`config.mk`:
```
export PLATFORM = ihp-sg13g2
export DESIGN_NAME = bsram_arbiter
export DESIGN_NICKNAME = d
export VERILOG_FILES = /design/src/rtl/bsram_arb_pkg.sv /design/src/rtl/bsram_arbiter_picker.sv /design/src/rtl/bsram_arbiter.sv
export SDC_FILE = /design/constraint.sdc
export NUM_CORES = 1
export LEC_CHECK = 0
export BUFFER_PORTS_ARGS = -buffer_cell sg13g2_buf_2
export CORE_AREA = 17 17 123 126
export DETAILED_ROUTE_END_ITERATION = 10
export DIE_AREA = 0 0 140 143
export GPL_TIMING_DRIVEN = 1
export PLACE_DENSITY = 0.84
export SLEW_MARGIN = 15
export SYNTH_ARGS = -nofsm -noshare
export SYNTH_HDL_FRONTEND = slang
export SYNTH_HIERARCHICAL = 1
export SYNTH_SLANG_ARGS = --single-unit
```
`constraint.sdc`:
```
create_clock -name clock -period 2.86 [get_ports clock]
set_clock_uncertainty 0.2 [all_clocks]
set_input_delay 0.286 -clock clock [delete_from_list [all_inputs] [get_ports clock]]
set_output_delay 0.286 -clock clock [all_outputs]
set_load 0.05 [all_outputs]
```
`src/rtl/bsram_arb_pkg.sv`:
```
// rtl/bsram_arb_pkg.sv - shared types and constants for the BSRAM arbiter
package bsram_arb_pkg;

  typedef enum logic {
    ARB_OPEN   = 1'b0,
    ARB_LOCKED = 1'b1
  } arb_state_t;

  localparam int STAT_WIDTH = 32;

  // Index width for n requesters; never narrower than one bit.
  function automatic int req_idx_w(input int n);
    return (n > 1) ? $clog2(n) : 1;
  endfunction

endpackage

```
`src/rtl/bsram_arbiter_picker.sv`:
```
// rtl/bsram_arbiter_picker.sv - round-robin picker: first valid at or after the pointer
module rr_priority_picker
  import bsram_arb_pkg::*;
#(
  parameter  int NUM_REQ = 2,
  localparam int IW      = req_idx_w(NUM_REQ)
) (
  input  logic [NUM_REQ-1:0] i_valid,
  input  logic [IW-1:0]      i_ptr,
  output logic [NUM_REQ-1:0] o_grant,
  output logic [IW-1:0]      o_idx,
  output logic               o_any
);

  logic [IW-1:0] w_j;

  always_comb begin
    o_grant = '0;
    o_idx   = '0;
    o_any   = 1'b0;
    w_j     = '0;
    for (int k = 0; k < NUM_REQ; k++) begin
      w_j = IW'((int'(i_ptr) + k) % NUM_REQ);
      if (!o_any && i_valid[w_j]) begin
        o_any        = 1'b1;
        o_grant[w_j] = 1'b1;
        o_idx        = w_j;
      end
    end
  end

endmodule

```
`src/rtl/bsram_arbiter.sv`:
```
// rtl/bsram_arbiter.sv - round-robin BSRAM arbiter with RMW lock and lock timeout
// BSRAM_ARB_STATS_EN builds per-requester grant/stall counters.
module bsram_arbiter
  import bsram_arb_pkg::*;
#(
  parameter  int NUM_REQ      = 2,
  parameter  int DATA_WIDTH   = 32,
  parameter  int ADDR_WIDTH   = 8,
  parameter  int LOCK_TIMEOUT = 16,
  localparam int IW           = req_idx_w(NUM_REQ)
) (
  input  logic                           clock,
  input  logic                           reset,
  input  logic [NUM_REQ-1:0]             req_valid,
  input  logic [NUM_REQ-1:0]             req_write,
  input  logic [NUM_REQ-1:0]             req_lock,
  input  logic [NUM_REQ*ADDR_WIDTH-1:0]  req_addr,
  input  logic [NUM_REQ*DATA_WIDTH-1:0]  req_wdata,
  output logic [NUM_REQ-1:0]             req_ready,
  output logic [NUM_REQ-1:0]             resp_valid,
  output logic [DATA_WIDTH-1:0]          resp_data,
  output logic                           mem_readEnable,
  output logic [ADDR_WIDTH-1:0]          mem_readAddress,
  input  logic [DATA_WIDTH-1:0]          mem_readData,
  output logic                           mem_writeEnable,
  output logic [ADDR_WIDTH-1:0]          mem_writeAddress,
  output logic [DATA_WIDTH-1:0]          mem_writeData,
  input  logic [IW-1:0]                  stat_sel,
  output logic [STAT_WIDTH-1:0]          stat_grants,
  output logic [STAT_WIDTH-1:0]          stat_stalls
);

  localparam int LW = $clog2(LOCK_TIMEOUT + 1);

  arb_state_t          r_state;
  logic [IW-1:0]       r_rr_ptr;
  logic [IW-1:0]       r_lock_owner;
  logic [LW-1:0]       r_lock_idle;
  logic [NUM_REQ-1:0]  r_resp_valid;
  logic [DATA_WIDTH-1:0] r_resp_data;

  logic [NUM_REQ-1:0]  w_cand;
  logic [NUM_REQ-1:0]  w_grant;
  logic [IW-1:0]       w_idx;
  logic                w_any;
  logic                w_wr;
  logic                w_rd;
  logic                w_lock;
  logic [ADDR_WIDTH-1:0] w_addr;
  logic [DATA_WIDTH-1:0] w_wdata;
  logic [IW-1:0]       w_next_ptr;
  logic [IW-1:0]       w_owner_next;

  // While locked only the owner may compete; nothing is granted during reset.
  always_comb begin
    w_cand = req_valid & {NUM_REQ{reset}};
    if (r_state == ARB_LOCKED)
      w_cand = w_cand & (NUM_REQ'(1) << r_lock_owner);
  end

  rr_priority_picker #(.NUM_REQ(NUM_REQ)) u_picker (
    .i_valid (w_cand),
    .i_ptr   (r_rr_ptr),
    .o_grant (w_grant),
    .o_idx   (w_idx),
    .o_any   (w_any)
  );

  assign w_addr       = req_addr[w_idx*ADDR_WIDTH +: ADDR_WIDTH];
  assign w_wdata      = req_wdata[w_idx*DATA_WIDTH +: DATA_WIDTH];
  assign w_lock       = req_lock[w_idx];
  assign w_wr         = w_any & req_write[w_idx];
  assign w_rd         = w_any & ~req_write[w_idx];
  assign w_next_ptr   = (w_idx == IW'(NUM_REQ - 1)) ? '0 : w_idx + 1'b1;
  assign w_owner_next = (r_lock_owner == IW'(NUM_REQ - 1)) ? '0 : r_lock_owner + 1'b1;

  assign req_ready        = w_grant;
  assign mem_readEnable   = w_rd;
  assign mem_readAddress  = w_rd ? w_addr : '0;
  assign mem_writeEnable  = w_wr;
  assign mem_writeAddress = w_wr ? w_addr : '0;
  assign mem_writeData    = w_wr ? w_wdata : '0;
  assign resp_valid       = r_resp_valid;
  assign resp_data        = r_resp_data;

  always_ff @(posedge clock or negedge reset) begin
    if (!reset) begin
      r_state      <= ARB_OPEN;
      r_rr_ptr     <= '0;
      r_lock_owner <= '0;
      r_lock_idle  <= '0;
      r_resp_valid <= '0;
      r_resp_data  <= '0;
    end else begin
      r_resp_valid <= w_grant;
      if (w_any)
        r_resp_data <= w_wr ? w_wdata : mem_readData;
      case (r_state)
        ARB_OPEN: begin
          if (w_any) begin
            r_rr_ptr <= w_next_ptr;
            if (w_lock) begin
              r_state      <= ARB_LOCKED;
              r_lock_owner <= w_idx;
              r_lock_idle  <= '0;
            end
          end
        end
        ARB_LOCKED: begin
          // Any grant here is the owner; no grant means the owner is idle.
          if (w_any) begin
            r_lock_idle <= '0;
            if (!w_lock) begin
              r_state  <= ARB_OPEN;
              r_rr_ptr <= w_owner_next;
            end
          end else if (r_lock_idle == LW'(LOCK_TIMEOUT - 1)) begin
            r_state     <= ARB_OPEN;
            r_rr_ptr    <= w_owner_next;
            r_lock_idle <= '0;
          end else begin
            r_lock_idle <= r_lock_idle + 1'b1;
          end
        end
        default: r_state <= ARB_OPEN;
      endcase
    end
  end

`ifdef BSRAM_ARB_STATS_EN
  logic [STAT_WIDTH-1:0] r_grants [NUM_REQ];
  logic [STAT_WIDTH-1:0] r_stalls [NUM_REQ];

  always_ff @(posedge clock or negedge reset) begin
    if (!reset) begin
      for (int i = 0; i < NUM_REQ; i++) begin
        r_grants[i] <= '0;
        r_stalls[i] <= '0;
      end
    end else begin
      for (int i = 0; i < NUM_REQ; i++) begin
        if (w_grant[i] && (r_grants[i] != '1))
          r_grants[i] <= r_grants[i] + 1'b1;
        if (req_valid[i] && !w_grant[i] && (r_stalls[i] != '1))
          r_stalls[i] <= r_stalls[i] + 1'b1;
      end
    end
  end

  assign stat_grants = (int'(stat_sel) < NUM_REQ) ? r_grants[stat_sel] : '0;
  assign stat_stalls = (int'(stat_sel) < NUM_REQ) ? r_stalls[stat_sel] : '0;
`else
  logic w_stat_unused;
  assign w_stat_unused = ^stat_sel;
  assign stat_grants   = '0;
  assign stat_stalls   = '0;
`endif

endmodule

```
==> results.cfg <==
[power]
power.density_mw_per_mm2 = 292
vdd_drop_max_mv = 2.89
leakage_nw = 314
p_total_w = 0.00200

[timing]
setup_viol = 0
hold_viol = 0
rsz0062_at_grt = no
slew_violations = 0
worst_pin_slew_ns = 0.461
max_freq_mhz = 418
period_needed_ns = 2.39
fin_crit_sh_pct = 83.7
layout_setup_ws_ns = 0.465
drv_fanout = 0
setup_tns_ns = 0
timing.slew.headroom_pct = 81.6

[worst_setup_path]
r2r_cells = 9
cp_slowest_cell = nor2b_1
arrival_ns = 1.91
start_kind = flop
cp-end-kind = primary output
path_class = reg -> out
r2r_slack_ns = 0.86
path_delay_family = simple AND/OR/NAND/NOR gates
cpPeakStageDelay_ns = 0.39
crit_path_max_fanout = 8
timing.rr.start = r_lock_owner
r2r-end = resp_data[5]
critPathRequiredTime_ns = 2.37
crit_buf_inv = 2
crit_chain = a21oi_1, nand2b_1, and2_1, nor2b_1, buf_1, a22oi_1, nor2_1, buf_2

[drt]
num_vias = 2983
wl_per_cell_um = 27.3
firstDrtPassIters = 4
drc = 0
drt_iter0_drc = 138
ant_nets = 0
wl_um = 15600
vias_per_cell = 5.22

[logic_synthesis]
syn_avg_cell_area_um2 = 14.2
yosys_register_bits = 42
synth_area_mm2 = 0.00485
netlist.area_leader.share_pct = 42.4
yosys.area.top_type = dfrbpq_1
ys_types = 23
ys_top_cells_by_area = dfrbpq_1 42%, a22oi_1 14%, buf_1 12%, nand2b_1 6.2%, nor2_1 5.7%
ys_warn_count = 4
yosysSeqAreaShare_pct = 42.4
postSynthCellCount = 342

[clock_network]
cts_sinks = 42
clkTransAtPathRegs_ns = 0.04
ctsLongestPathBuffers = 2
post_cts_resized = 0
clk_latency_ns = 0.23
ctsHoldBuffers = 0
post_cts.repair.setup_buffers = 0
cts_made_buffers = 9
cts_tree = done
htreeDepth = 3
cts_root_buf = buf_4

[floorplanning]
io_pins = 271
core_mm2 = 0.0112
die_x_um = 140
rows = 28
die-area_mm2 = 0.0200
die_h_um = 143
nWellTaps = 0
start_util_pct = 43.4

[cells_and_area]
n_antenna_cell = 0
final_cell_count_no_fill = 572
fill_cells = 602
drive_gt1_share_pct = 37.6
fin_nets = 689
area_delta_synth_final_pct = 41.2
fin_area_mm2 = 0.00685

[hold_path]
hold-path-cell-count = 3
hp-class = in -> reg
hold_end = resp_data[12]
min-delay-start = mem_readData[12]

[global_route]
grt_pass1_vias = 3054
antenna_found_initial = 0
grtUsageTotal_pct = 10.0
grt.overflow.total = 0
grt_pass1_wl_um = 22000
grt_max_degree = 9

[placement]
hpwlAfterDp_um = 13600
port_buffers = 205
routabilityCongestion = 0.611
place_area_mm2 = 0.00669
dp_slack_ns = 0.508
dp.cells = 557

[job]
maxCapViolCount = 0

[outcome]
status = finished clean
[worst max-delay path by stage]
stage | slack, ns | from | endpoint | cells after the start
floorplan | 0.93 | reset | mem_readAddress[0] | 10
global placement | 0.60 | reset | mem_writeData[17] | 10
detailed placement | 0.51 | reset | mem_writeData[17] | 10
CTS | 0.47 | r_lock_owner | mem_writeData[17] | 8
global route | 0.30 | r_lock_owner | mem_writeData[17] | 8
finish | 0.47 | r_lock_owner | mem_writeData[17] | 8
[stage by stage]
step	hold slack (ns)	utilization, %
2_1_floorplan	0.0534	-
3_3_place_gp	0.0647	59.8
3_5_place_dp	0.0808	59.8
4_1_cts	0.0334	61.3
5_1_grt	0.0324	61.3
6_report	0.0421	61.3
[cells by family (layout without fill, tap and decap cells)]
logic type	after synthesis	count (layout)	synth area share, %
simple gates	110	110	19.4
buf+inv	94	261	15.8
compound gates	85	85	18.5
flops	42	42	42.4
mux	10	10	3.74
other cells	1	64	0.150
[cell type report]
type                       count  area [um^2]  share of cell area, %
sequential                    42         2060                   30.0
multi-input combinational    205         2020                   29.5
inverter                       6         32.7                  0.477
tie                           64          464                   6.78
clock buffer                   9          131                   1.91
clock inverter                 6         32.7                  0.477
timing repair buffer         240         2110                   30.9
[report_power, final]
part	switching (W)	internal (W)	total, W
logic	0.000526	0.000220	0.000746
registers	0.0000467	0.000954	0.00100
clock network	0.000134	0.000122	0.000256
[cells in the final DEF, fill, tap and decap left out]
| master | n |
|---|---|
| buf_2 | 205 |
| tielo | 64 |
| a22oi_1 | 62 |
| dfrbpq_1 | 42 |
| nor2_1 | 38 |
| buf_1 | 35 |
| nand2b_1 | 33 |
| nor2b_1 | 14 |
| and2_1 | 13 |
| inv_1 | 12 |
| o21ai_1 | 10 |
| a21oi_1 | 10 |
| mux2_1 | 10 |
| buf_4 | 9 |
| nand2_1 | 5 |
| and3_1 | 2 |
| a221oi_1 | 2 |
| nand3_1 | 2 |
| nor3_2 | 1 |
| nand3b_1 | 1 |
| a21o_1 | 1 |
| or2_1 | 1 |
[flip-flops by register name (all words and copies together) (netlist names)]
| signal | cells |
|---|---|
| resp_valid | 2 |
| resp_data | 32 |
| r_rr_ptr | 1 |
| r_lock_owner | 1 |
| r_state | 1 |
| r_lock_idle | 5 |
[routing by layer]
metal   track usage (%)  wire length, um
Metal2             24.7             8050
Metal4                0              283
Metal5                0                0
Metal3             16.4             7280
[worst reg2reg max path, delay by kind of cell, from the launching register on]
family	cells	stage delay (ns)
AND/OR/NAND/NOR	5	0.80
flip-flops	1	0.22
buffers and inverters	2	0.41
AO/OA/AOI/OAI	2	0.27
[Yosys cell counts]
master and instances:
a21o_1 1, inv_1 6, buf_1 78, buf_8 5, a221oi_1 2, and2_1 13, tielo 1, nor3_2 1
a21oi_1 10, buf_4 1, buf_2 4, nand3_1 2, nand2_1 5, or2_1 1, nand2b_1 33, mux2_1 10
and3_1 2, dfrbpq_1 42, a22oi_1 62, nor2_1 38, o21ai_1 10, nand3b_1 1, nor2b_1 14
No activity file was read; power rests on OpenSTA's default activity.
